File: src/rtl/factor_check_pkg.sv
// Shared types and helpers for the sequential factorization checker.
package factor_check_pkg;

  typedef enum logic [1:0] {
    IDLE = 2'd0,
    MUL  = 2'd1,
    CMP  = 2'd2,
    DONE = 2'd3
  } state_e;

  localparam int unsigned SAT_MAX_W = 64;

  // Width of the multiplier step counter: it must hold 0..w.
  function automatic int unsigned cnt_width(input int unsigned w);
    return $clog2(w + 1);
  endfunction

  // Increment that sticks at the all-ones value of a 'width'-bit counter.
  function automatic logic [SAT_MAX_W-1:0] sat_inc(input logic [SAT_MAX_W-1:0] value,
                                                   input int unsigned width);
    logic [SAT_MAX_W-1:0] max_v;
    max_v = (width >= SAT_MAX_W) ? '1 : ((SAT_MAX_W'(1) << width) - SAT_MAX_W'(1));
    return (value == max_v) ? value : value + SAT_MAX_W'(1);
  endfunction

endpackage

File: src/rtl/factor_check_seq_mul.sv
// W-cycle shift-add multiplier; one partial product per step, no early exit.
module shift_add_mul
  import factor_check_pkg::*;
#(
  parameter int unsigned W = 4
) (
  input  logic           clk,
  input  logic           rst,
  input  logic           load,
  input  logic           step,
  input  logic [W-1:0]   a,
  input  logic [W-1:0]   b,
  output logic [2*W-1:0] acc,
  output logic           done_c
);

  localparam int unsigned PW = 2 * W;
  localparam int unsigned CW = cnt_width(W);

  logic [PW-1:0] mcand_q, mcand_d;
  logic [W-1:0]  mplier_q, mplier_d;
  logic [PW-1:0] acc_q, acc_d;
  logic [CW-1:0] cnt_q, cnt_d;

  // Load operands or advance one multiplier bit.
  always_comb begin
    mcand_d  = mcand_q;
    mplier_d = mplier_q;
    acc_d    = acc_q;
    cnt_d    = cnt_q;
    if (load) begin
      mcand_d  = PW'(a);
      mplier_d = b;
      acc_d    = '0;
      cnt_d    = '0;
    end else if (step) begin
      if (mplier_q[0]) begin
        acc_d = acc_q + mcand_q;
      end
      mcand_d  = mcand_q << 1;
      mplier_d = mplier_q >> 1;
      cnt_d    = cnt_q + CW'(1);
    end
  end

  // Datapath registers.
  always_ff @(posedge clk) begin
    if (rst) begin
      mcand_q  <= '0;
      mplier_q <= '0;
      acc_q    <= '0;
      cnt_q    <= '0;
    end else begin
      mcand_q  <= mcand_d;
      mplier_q <= mplier_d;
      acc_q    <= acc_d;
      cnt_q    <= cnt_d;
    end
  end

  assign acc    = acc_q;
  // High during the step that consumes the last multiplier bit.
  assign done_c = step && (cnt_q == CW'(W - 1));

endmodule

File: src/rtl/factor_check_seq.sv
// Sequential factorization checker: accepts (a, b, y), multiplies, flags the result.
module factor_check_seq
  import factor_check_pkg::*;
#(
  parameter int unsigned W     = 4,
  parameter int unsigned CNT_W = 16
) (
  input  logic             clk,
  input  logic             rst,
  input  logic             in_valid,
  output logic             in_ready,
  input  logic [W-1:0]     a,
  input  logic [W-1:0]     b,
  input  logic [2*W-1:0]   y,
  output logic             out_valid,
  input  logic             out_ready,
  output logic             ok,
  output logic             mismatch,
  output logic             trivial,
  output logic [2*W-1:0]   prod,
  output logic [CNT_W-1:0] chk_cnt,
  output logic [CNT_W-1:0] pass_cnt
);

  localparam int unsigned PW = 2 * W;

  state_e           state_q, state_d;
  logic             in_ready_q, in_ready_d;
  logic             out_valid_q, out_valid_d;
  logic             ok_q, ok_d;
  logic             mismatch_q, mismatch_d;
  logic             trivial_q, trivial_d;
  logic [PW-1:0]    prod_q, prod_d;
  logic [CNT_W-1:0] chk_cnt_q, chk_cnt_d;
  logic [CNT_W-1:0] pass_cnt_q, pass_cnt_d;
  logic [PW-1:0]    y_q, y_d;
  logic             triv_lat_q, triv_lat_d;

  logic             load_c;
  logic             step_c;
  logic             mul_done_c;
  logic [PW-1:0]    acc;

  shift_add_mul #(.W(W)) u_mul (
    .clk    (clk),
    .rst    (rst),
    .load   (load_c),
    .step   (step_c),
    .a      (a),
    .b      (b),
    .acc    (acc),
    .done_c (mul_done_c)
  );

  // Next-state, flag and counter logic.
  always_comb begin
    state_d    = state_q;
    load_c     = 1'b0;
    step_c     = 1'b0;
    ok_d       = ok_q;
    mismatch_d = mismatch_q;
    trivial_d  = trivial_q;
    prod_d     = prod_q;
    chk_cnt_d  = chk_cnt_q;
    pass_cnt_d = pass_cnt_q;
    y_d        = y_q;
    triv_lat_d = triv_lat_q;

    case (state_q)
      IDLE: begin
        if (in_valid) begin
          load_c     = 1'b1;
          y_d        = y;
          triv_lat_d = (a == W'(1)) || (b == W'(1));
          state_d    = MUL;
        end
      end
      MUL: begin
        step_c = 1'b1;
        if (mul_done_c) begin
          state_d = CMP;
        end
      end
      CMP: begin
        prod_d     = acc;
        mismatch_d = (acc != y_q);
        ok_d       = (acc == y_q) && !triv_lat_q;
        trivial_d  = triv_lat_q;
        state_d    = DONE;
      end
      DONE: begin
        if (out_ready) begin
          chk_cnt_d = CNT_W'(sat_inc(SAT_MAX_W'(chk_cnt_q), CNT_W));
          if (ok_q) begin
            pass_cnt_d = CNT_W'(sat_inc(SAT_MAX_W'(pass_cnt_q), CNT_W));
          end
          state_d = IDLE;
        end
      end
      default: state_d = IDLE;
    endcase

    in_ready_d  = (state_d == IDLE);
    out_valid_d = (state_d == DONE);
  end

  // State and output registers.
  always_ff @(posedge clk) begin
    if (rst) begin
      state_q     <= IDLE;
      in_ready_q  <= 1'b1;
      out_valid_q <= 1'b0;
      ok_q        <= 1'b0;
      mismatch_q  <= 1'b0;
      trivial_q   <= 1'b0;
      prod_q      <= '0;
      chk_cnt_q   <= '0;
      pass_cnt_q  <= '0;
      y_q         <= '0;
      triv_lat_q  <= 1'b0;
    end else begin
      state_q     <= state_d;
      in_ready_q  <= in_ready_d;
      out_valid_q <= out_valid_d;
      ok_q        <= ok_d;
      mismatch_q  <= mismatch_d;
      trivial_q   <= trivial_d;
      prod_q      <= prod_d;
      chk_cnt_q   <= chk_cnt_d;
      pass_cnt_q  <= pass_cnt_d;
      y_q         <= y_d;
      triv_lat_q  <= triv_lat_d;
    end
  end

  assign in_ready  = in_ready_q;
  assign out_valid = out_valid_q;
  assign ok        = ok_q;
  assign mismatch  = mismatch_q;
  assign trivial   = trivial_q;
  assign prod      = prod_q;
  assign chk_cnt   = chk_cnt_q;
  assign pass_cnt  = pass_cnt_q;

endmodule
File: config.mk
export PLATFORM = ihp-sg13g2
export DESIGN_NAME = factor_check_seq
export DESIGN_NICKNAME = d
export VERILOG_FILES = /design/src/rtl/factor_check_pkg.sv /design/src/rtl/factor_check_seq_mul.sv /design/src/rtl/factor_check_seq.sv
export SDC_FILE = /design/constraint.sdc
export NUM_CORES = 1
export LEC_CHECK = 0
export BUFFER_PORTS_ARGS = -buffer_cell sg13g2_buf_2
export CAP_MARGIN = 20
export CORE_UTILIZATION = 57
export DETAILED_ROUTE_END_ITERATION = 12
export PLACE_DENSITY = 0.9
export SLEW_MARGIN = 0
export SYNTH_ARGS = -nofsm -noshare
export SYNTH_HDL_FRONTEND = slang
export SYNTH_SLANG_ARGS = --single-unit
File: constraint.sdc
create_clock -name clk -period 1.52 [get_ports clk]
set_input_delay 0.152 -clock clk [delete_from_list [all_inputs] [get_ports clk]]
set_output_delay 0.152 -clock clk [all_outputs]
set_load 0.01 [all_outputs]
==> results of run 1 <==
-- what timing repair did --
item / in CTS / in global routing
hold buffers: 9 / 0
hold endpoints to repair: 9 / 0
setup buffers: 0 / 2
endpoints found under the setup margin: 0 / 7
-- cell usage after synthesis --
master	instances	share of area
nor2_1	72	0.070
nor3_2	2	0.0044
buf_4	7	0.014
nor2b_1	4	0.0049
a21oi_2	2	0.0039
xor2_1	16	0.031
and3_1	4	0.0068
and2_1	8	0.0098
a221oi_1	3	0.0059
nor2_2	1	0.0015
dfrbpq_1	79	0.52
buf_1	16	0.016
mux2_2	1	0.0027
a21oi_1	43	0.053
a22oi_1	4	0.0058
and4_1	1	0.0020
nand2_1	81	0.079
o21ai_1	9	0.011
nor2b_2	1	0.0017
nor4_1	2	0.0029
xnor2_1	30	0.059
buf_2	4	0.0049
or2_1	5	0.0061
buf_8	2	0.0064
inv_1	13	0.0095
nand2b_1	3	0.0037
nand4_1	4	0.0059
mux2_1	4	0.0098
tiehi	1	0.00098
nor3_1	12	0.015
nor4_2	2	0.0059
nand3_1	19	0.023
or3_1	2	0.0034
-- kinds of logic after synthesis --
kind of cell    after synthesis
buf+inv                      42
flops                        79
xor+xnor                     46
other cells                   1
mux                           5
compound gates               61
simple gates                223
-- registers in the layout, indices dropped and copies added, names as in the netlist, 2 cells and up --
signal	cells
chk_cnt	16
prod	8
u_mul.mcand_q	8
u_mul.cnt_q	3
u_mul.acc	8
y_q	8
state_q	2
pass_cnt	16
u_mul.mplier_q	4
-- final cells by class --
class / instances / area (µm²)
multi-input cells: 335 / 3180
fillers: 579 / 3450
clock inverters: 1 / 5.44
tie cells: 79 / 573
flip-flops and latches: 79 / 3870
repair buffers: 99 / 927
inverters: 13 / 70.8
clock buffers: 17 / 392
-- path summary, 6_finish.rpt --
path	end	depth (start not counted)	start	slack, ps
setup reg to reg	u_mul.acc[6]	8	u_mul.acc[0]	90
setup / recovery	u_mul.acc[6]	8	u_mul.acc[0]	90
hold / removal	u_mul.mcand_q[0]	3	a[0]	20
hold reg to reg	prod[0]	2	prod[0]	300
-- power groups by stage --
stage	registers [mW]	logic (mW)	clock network, mW
after detailed placement	2.90	0.160	0
final	2.87	0.186	1.31
after CTS	2.87	0.175	1.34
after global placement	2.90	0.155	0
after global routing	2.87	0.208	1.42
after floorplan	2.89	0.122	0
-- worst max-delay path, delay by kind of cell, from the launching register on --
kind	cells	cell delay, ps
muxes	2	350
and+or+nand+nor	2	140
buffers and inverters	1	120
DFF	1	230
AOI/OAI and AO/OA	3	480
-- per-layer routing --
metal,GRT usage,routed length (µm)
Metal5,0,0
Metal3,0.125,5350
Metal4,0.000207,480
Metal2,0.236,7840
==> implementation parameters, run 1 <==
Parameter                              Value

Outcome
  Status ... finished, violations left
  Violations in the final reports ... fanout limit

Clock tree
  Register clock-pin slew on the reported worst setup and hold paths ... approximately 30 ps
  Clock tree from TritonCTS ... built
  Post-cts repair resize count ... 0
  CTS sink count ... 79
  Number of CTS-inserted buffers ... 17
  Later-pin clock latency in the skew report ... between 300 and 400 ps
  Deepest clock path buffer count ... 2
  Deepest level of the CTS H-tree ... 4
  Root Driver ... buf_4

Detailed routing
  Vias ... between 3k and 4k
  First-pass DRT Iterations ... 4
  Via density per instance ... around 5.6
  Sum of routed wire length over all layers ... 13.7 mm
  Final routed DRC violation total ... 0
  Routed WL per cell ... between 20 and 25 µm
  Antenna Nets Post-Route ... 0
  Starting DRT DRC Count ... about 270

Pwr
  Power share of the combinational group ... 0.043
  Highest ir drop seen on vdd ... between 4000 and 5000 µV
  Total net switching power ... 0.659 mW
  Fraction of power consumed by the clock network ... 0.301
  Power share of the sequential group ... 0.657
  Static leakage ... 260 nW
  Switching fraction of total power ... 0.151
  Power density of the placed cells ... between 400 and 500 nW/µm²
  Internal power consumption ... roughly 3.7 mW
  Total design power ... around 4.4 mW

Yosys
  Ys Warns ... 1
  Portion of the post-synthesis area used by sequential elements ... 0.521
  Synth Area per Inst ... about 16 µm²
  Flop and latch count out of synthesis ... 79
  Proportion of synthesized area in mux cells ... 0.0125
  Post-synthesis share of cell area spent on xor and xnor gates ... 0.0899
  Gate Count Post-Synth ... 457
  Yosys cell types ... 33
  Summed instance area of the synthesized netlist ... between 7000 and 8000 µm²
  Simple-gate area share of the yosys netlist ... 0.246
  Compound-gate portion of the synthesized area ... 0.0791
  Largest family of logic cells by synthesized area ... simple AND/OR/NAND/NOR gates

Cells and area
  Design Area, Final ... 9020 µm²
  Proportion of layout cells with a drive suffix above 1 ... 0.149
  Most common cell after layout, fill and taps aside ... nand2_1
  Area growth from synthesis to layout ... 21.4%
  Most frequent cells in the layout ... 81 x nand2_1, 79 x dfrbpq_1, 79 x tiehi
  Utilization after layout ... 0.723
  Total number of nets in the final design ... between 600 and 700
  Post-route insts no fill ... between 600 and 700
  Final antenna diode count ... 0

STA
  Max_slew headroom ... 0.848
  Hold slack final ... 19.3 ps
  Max-slew violation count ... 0
  Final count of negative-setup-slack endpoints ... 0
  Final hold viol count ... 0
  Final Worst Setup Slack ... roughly 94 ps
  Minimum clock period after layout ... 1430 ps
  Maximum clock skew at final layout ... 5.35 ps
  Period utilization ... 0.938
  Number of max-fanout violations in the final report ... 1
  Setup TNS after final layout ... 0 ps
  Setup repair after global routing missed its margin ... false
  Worst-margin pin slew ... 381 ps
  Upper clock frequency limit ... about 700 MHz

Floorplan
  # IOs ... between 60 and 70
  Initial Util ... 0.596
  Standard-cell rows ... 29
  Die Span X ... about 150 µm
  Core ar. ... 12500 µm²
  Total die area ... between 20000 and 25000 µm²
  Die height ... 149 µm
  Tapcells ... 0

Critical path
  Sort of element at the start of the critical path ... flip-flop
  Highest net fanout along the worst path ... 5
  CP Cell Sequence ... a22oi_1 > nor2_2 > o21ai_1 > buf_2 > nor3_2 > a221oi_1 > mux2_2 > mux2_1
  Category of the worst setup path capture point ... flip-flop
  Data required time of the worst path ... around 1700 ps
  Signal arrival time at the worst endpoint ... 1650 ps
  Class of the most critical setup path ... flip-flop to flip-flop
  Delay of the slowest cell on the worst path ... about 230 ps
  Crit-path slowest cell ... dfrbpq_1

Placement
  Dpl cell area ... roughly 8400 µm²
  Port Buf Inserts ... between 60 and 70
  Final estimated routing congestion in global placement ... 0.526
  Worst setup slack after placement ... around 85 ps
  Post-Place Cells ... just under 600
  DP Wirelength ... roughly 10 mm

GRT
  Maximum number of pins on one net before global-route repair ... 17
  Antenna violations before repair ... 0
  Tot GR Track Use ... 0.0872
  First-pass GRT wire length ... 21.9 mm
  Via count of the first global-routing pass ... 3446
  Total gr overflow ... 0

Run
  Number of maximum-capacitance violations ... 0

Min path
  Kind of path behind the tightest hold check ... primary input to flip-flop
Note: power is estimated with default switching activity, not from simulation.
==> run 2, diff against run 1 <==
GPL_TIMING_DRIVEN = 0   (was not set)
MAX_ROUTING_LAYER = Metal4   (was not set)
==> implementation parameters, run 2 (same netlist as run 1, synthesis figures left out) <==
Parameter                              Value

Critical path
  Signal arrival time at the worst endpoint ... between 1500 and 2000 ps
  Sort of element at the start of the critical path ... flip-flop
  Cells on worst reg2reg path ... 8
  Category of the worst setup path capture point ... flip-flop
  Class of the most critical setup path ... flip-flop to flip-flop
  FF-to-FF Start ... u_mul.mcand_q[0]
  Crit-path slowest cell ... dfrbpq_1
  Critical path origin ... u_mul.mcand_q[0]
  CP Cell Sequence ... a22oi_1 > nor2_2 > o21ai_1 > buf_2 > nor3_2 > a221oi_1 > mux2_2 > mux2_1
  Delay of the slowest cell on the worst path ... roughly 240 ps
  Data required time of the worst path ... ~1700 ps
  Highest net fanout along the worst path ... 5
  R2r endpoint ... u_mul.acc[6]
  Flop2flop setup slack ... a little over 60 ps

Floorplan
  Initial Util ... 0.596
  Core ar. ... between 10000 and 15000 µm²
  Die height ... 149 µm
  # IOs ... 65
  Standard-cell rows ... 29
  Die Span X ... 149 µm
  Tapcells ... 0
  Total die area ... between 20000 and 25000 µm²

Run
  Number of maximum-capacitance violations ... 0

Clock tree
  Root Driver ... buf_4
  Register clock-pin slew on the reported worst setup and hold paths ... roughly 30 ps
  Clock tree from TritonCTS ... built
  Deepest clock path buffer count ... 2
  Later-pin clock latency in the skew report ... 340 ps
  Number of CTS-inserted buffers ... 17
  CTS sink count ... between 70 and 80
  Deepest level of the CTS H-tree ... 4

STA
  Max_slew headroom ... 0.895
  Final hold viol count ... 0
  Maximum clock skew at final layout ... approximately 5.4 ps
  Number of max-fanout violations in the final report ... 1
  Final count of negative-setup-slack endpoints ... 0
  Minimum clock period after layout ... about 1500 ps
  Period utilization ... 0.960
  Setup repair after global routing missed its margin ... true
  Upper clock frequency limit ... around 690 MHz
  Final Worst Setup Slack ... slightly above 60 ps
  Max-slew violation count ... 0
  Worst-margin pin slew ... around 260 ps

Cells and area
  Final antenna diode count ... 0
  Proportion of layout cells with a drive suffix above 1 ... 0.164
  Most common cell after layout, fill and taps aside ... nand2_1
  Area growth from synthesis to layout ... 24.3%
  Total number of nets in the final design ... ~660
  Most frequent cells in the layout ... 81 x nand2_1, 79 x dfrbpq_1, 79 x tiehi

Min path
  Kind of path behind the tightest hold check ... primary input to flip-flop
  Hold path startpoint ... b[3]
  Cell depth of the worst min-delay path ... 3
  Worst hold endpoint ... u_mul.mplier_q[3]

Pwr
  Static leakage ... approximately 260 nW
  Highest ir drop seen on vdd ... between 5000 and 6000 µV
  Total design power ... 4.41 mW
  Power density of the placed cells ... 478 nW/µm²

Detailed routing
  Starting DRT DRC Count ... 202
  Vias ... 3617
  Routed WL per cell ... roughly 24 µm
  Sum of routed wire length over all layers ... between 15 and 20 mm
  First-pass DRT Iterations ... 4
  Final routed DRC violation total ... 0
  Antenna Nets Post-Route ... 0
  Via density per instance ... 5.63

GRT
  Antenna violations before repair ... 0
  First-pass GRT wire length ... about 25 mm
  Via count of the first global-routing pass ... roughly 3.7k
  Maximum number of pins on one net before global-route repair ... 17
  Tot GR Track Use ... 0.137
  Total gr overflow ... 0

Placement
  Worst setup slack after placement ... 29.6 ps
  Port Buf Inserts ... 63
  DP Wirelength ... ~11 mm
  Final estimated routing congestion in global placement ... 0.659

Outcome
  Status ... finished, violations left
  Violations in the final reports ... fanout limit
## run 2: area by class of cell
class                           instances  area (µm²)
Timing Repair Buffer                   89         836
Clock inverter                          1        5.44
Clock buffer                           17         392
Multi-Input combinational cell        335        3180
Fill cell                             551        3240
Sequential cell                        79        3870
Tie cell                               79         573
Buffer                                 29         301
Inverter                               13        70.8
## run 2: layer usage
layer,global-route usage,routed length [µm],up-vias
Metal1,-,-,1846
Metal2,0.263,8450,1620
Metal3,0.134,5770,151
Metal4,0.0145,1060,0
Metal5,-,0,-
## run 2: report_power, final
part,total [mW],switching [mW],internal (mW)
registers,2.87,0.0168,2.85
logic,0.217,0.138,0.0791
clock network,1.33,0.535,0.795
total,4.41,0.690,3.72
## run 2: worst max-delay path by stage
| stage | cells after the start | slack (ps) | end |
|---|---|---|---|
| final | 8 | 60 | u_mul.acc[6] |
| after CTS | 7 | 10 | u_mul.acc[6] |
| after floorplan | 7 | 230 | u_mul.acc[6] |
| after detailed placement | 7 | 30 | u_mul.acc[6] |
| after global routing | 8 | -10 | u_mul.acc[6] |
| after global placement | 7 | 120 | u_mul.acc[6] |
## run 2: stage by stage
step / hold WS, ps / setup TNS, ps / cell area [µm²] / std cells / util
finish: 22.5 / 0 / 9230 / 642 / 0.740
floorplan: 258 / 0 / 7990 / 535 / -
CTS: 0.0122 / 0 / 9210 / 640 / 0.738
global placement: 287 / 0 / 8560 / 598 / 0.687
detailed placement: 291 / 0 / 8680 / 614 / 0.696
global route: 0.633 / -17.8 / 9230 / 642 / 0.740
## run 2: what timing repair did
| action | CTS | global route |
|---|---|---|
| hold endpoints to repair | 8 | 0 |
| endpoints found under the setup margin | 0 | 11 |
| gates resized for setup | 0 | 2 |
| setup buffers | 0 | 2 |
| hold buffers | 8 | 0 |
## run 2: worst max-delay path: cells and delay by family, from the launching register on
family	cells	cell delay (ps)
flops	1	240
mux	2	360
simple gates	2	140
compound gates	3	480
buf+inv	1	110
==> run 3, diff against run 2 <==
CORE_ASPECT_RATIO = 0.75   (was not set)
==> implementation parameters, run 3 (same netlist as run 1, synthesis figures left out) <==
Parameter                              Value

Critical path
  Category of the worst setup path capture point ... flip-flop
  CP delay by family, top ... compound AO/OA/AOI/OAI gates
  Sort of element at the start of the critical path ... flip-flop
  Signal arrival time at the worst endpoint ... about 1600 ps
  CP Cell Sequence ... a22oi_1 > nor2_2 > o21ai_1 > buf_2 > nor3_2 > a221oi_1 > mux2_2 > mux2_1
  Delay of the slowest cell on the worst path ... 230 ps
  Highest net fanout along the worst path ... 5
  Crit-path slowest cell ... dfrbpq_1
  Class of the most critical setup path ... flip-flop to flip-flop
  Buffer and inverter count on the worst path ... 1
  Data required time of the worst path ... around 1700 ps

STA
  Period utilization ... 0.939
  Minimum clock period after layout ... roughly 1400 ps
  Worst-margin pin slew ... roughly 220 ps
  Upper clock frequency limit ... about 700 MHz
  Setup repair after global routing missed its margin ... false
  Max-slew violation count ... 0
  Setup TNS after final layout ... 0 ps
  Max_slew headroom ... 0.911
  Maximum clock skew at final layout ... 7.39 ps
  Final hold viol count ... 0
  Final count of negative-setup-slack endpoints ... 0
  Number of max-fanout violations in the final report ... 1

Cells and area
  Design Area, Final ... a little over 9000 µm²
  Utilization after layout ... 0.743
  Filler Cell Count ... between 500 and 600
  Total number of nets in the final design ... around 660
  Proportion of layout cells with a drive suffix above 1 ... 0.167
  Area growth from synthesis to layout ... 24.4%
  Final antenna diode count ... 0
  Post-route insts no fill ... approximately 640
  Most frequent cells in the layout ... 80 x nand2_1, 79 x dfrbpq_1, 79 x tiehi
  Most common cell after layout, fill and taps aside ... nand2_1

Pwr
  Total design power ... 4.40 mW
  Power density of the placed cells ... 477 nW/µm²
  Static leakage ... ~250 nW
  Highest ir drop seen on vdd ... 4450 µV

GRT
  Maximum number of pins on one net before global-route repair ... 17
  Via count of the first global-routing pass ... 3596
  First-pass GRT wire length ... about 22 mm
  Antenna violations before repair ... 0
  Tot GR Track Use ... 0.123
  Total gr overflow ... 0

Clock tree
  Later-pin clock latency in the skew report ... 330 ps
  Deepest level of the CTS H-tree ... 4
  Deepest clock path buffer count ... 2
  Clock tree from TritonCTS ... built
  Root Driver ... buf_4
  Number of CTS-inserted buffers ... 17
  CTS sink count ... slightly below 80
  Register clock-pin slew on the reported worst setup and hold paths ... 40 ps

Placement
  Port Buf Inserts ... 63
  DP Wirelength ... 10.9 mm
  Post-Place Cells ... 614
  Dpl cell area ... 8680 µm²
  Final estimated routing congestion in global placement ... roughly 0.63

Floorplan
  Core ar. ... ~12000 µm²
  Total die area ... 22300 µm²
  Standard-cell rows ... 25
  Tapcells ... 0
  Die height ... about 130 µm
  Die Span X ... approximately 170 µm
  # IOs ... 65
  Initial Util ... 0.598

Min path
  Kind of path behind the tightest hold check ... primary input to flip-flop

Detailed routing
  Sum of routed wire length over all layers ... around 14 mm
  Via density per instance ... 5.38
  Starting DRT DRC Count ... 166
  Vias ... 3454
  First-pass DRT Iterations ... 4
  Antenna Nets Post-Route ... 0
  Routed WL per cell ... approximately 22 µm
  Final routed DRC violation total ... 0

Outcome
  Status ... finished, violations left
  Violations in the final reports ... fanout limit

Run
  Number of maximum-capacitance violations ... 0
-- run 3: changes by cell type in the layout (fill, tap and decap cells not counted) --
cell,before,now
nand2b_1,2,3
nor3_1,12,11
buf_1,32,31
nand2b_2,1,0
nor3_2,2,3
nand2_2,0,1
nand2_1,81,80
buf_2,69,70
-- run 3: layer usage --
metal / vias up / GRT usage / wire [µm]
Metal3: 97 / 0.141 / 6390
Metal1: 1852 / - / -
Metal5: - / - / 0
Metal4: 0 / 0.00379 / 514
Metal2: 1505 / 0.218 / 7180
-- run 3: path summary, 6_finish.rpt --
| check | start | endpoint | slack [ps] | depth (start not counted) |
|---|---|---|---|---|
| setup / recovery | u_mul.acc[0] | u_mul.acc[6] | 90 | 8 |
| hold / removal | a[0] | u_mul.mcand_q[0] | 20 | 3 |
| setup reg to reg | u_mul.acc[0] | u_mul.acc[6] | 90 | 8 |
| hold reg to reg | prod[5] | prod[5] | 300 | 2 |
-- run 3: per-stage QoR --
stage	setup WS, ps	hold slack [ps]
2_1_floorplan	228	258
4_1_cts	41.9	0.529
5_1_grt	15.0	4.86
3_3_place_gp	118	286
3_5_place_dp	57.7	292
6_report	93.4	23.4
-- run 3: what timing repair did --
action	CTS	global route
setup endpoints to repair	0	13
hold buffers	7	1
hold endpoints to repair	7	1
resized for setup	0	4
setup buffers	0	2
-- run 3: worst register-to-register path, stage delays in order, from the launching register on --
cell and delay [ps]:
dfrbpq_1 230, a22oi_1 180, nor2_2 90, o21ai_1 100, buf_2 120, nor3_2 50
a221oi_1 190, mux2_2 220, mux2_1 130
-- run 3: final cells by class --
type | instances | area (µm²) | share of cell area
plain buffers | 29 | 301 | 0.0326
clock buffers | 17 | 392 | 0.0424
clock inverters | 1 | 5.44 | 0.000589
inverters | 13 | 70.8 | 0.00766
multi-input cells | 335 | 3190 | 0.345
flip-flops and latches | 79 | 3870 | 0.419
tie cells | 79 | 573 | 0.0621
repair buffers | 89 | 838 | 0.0907
-- run 3: where the power goes --
group,internal [mW],switching [mW],total [mW]
clock network,0.794,0.533,1.33
registers,2.85,0.0146,2.87
logic,0.0791,0.133,0.212
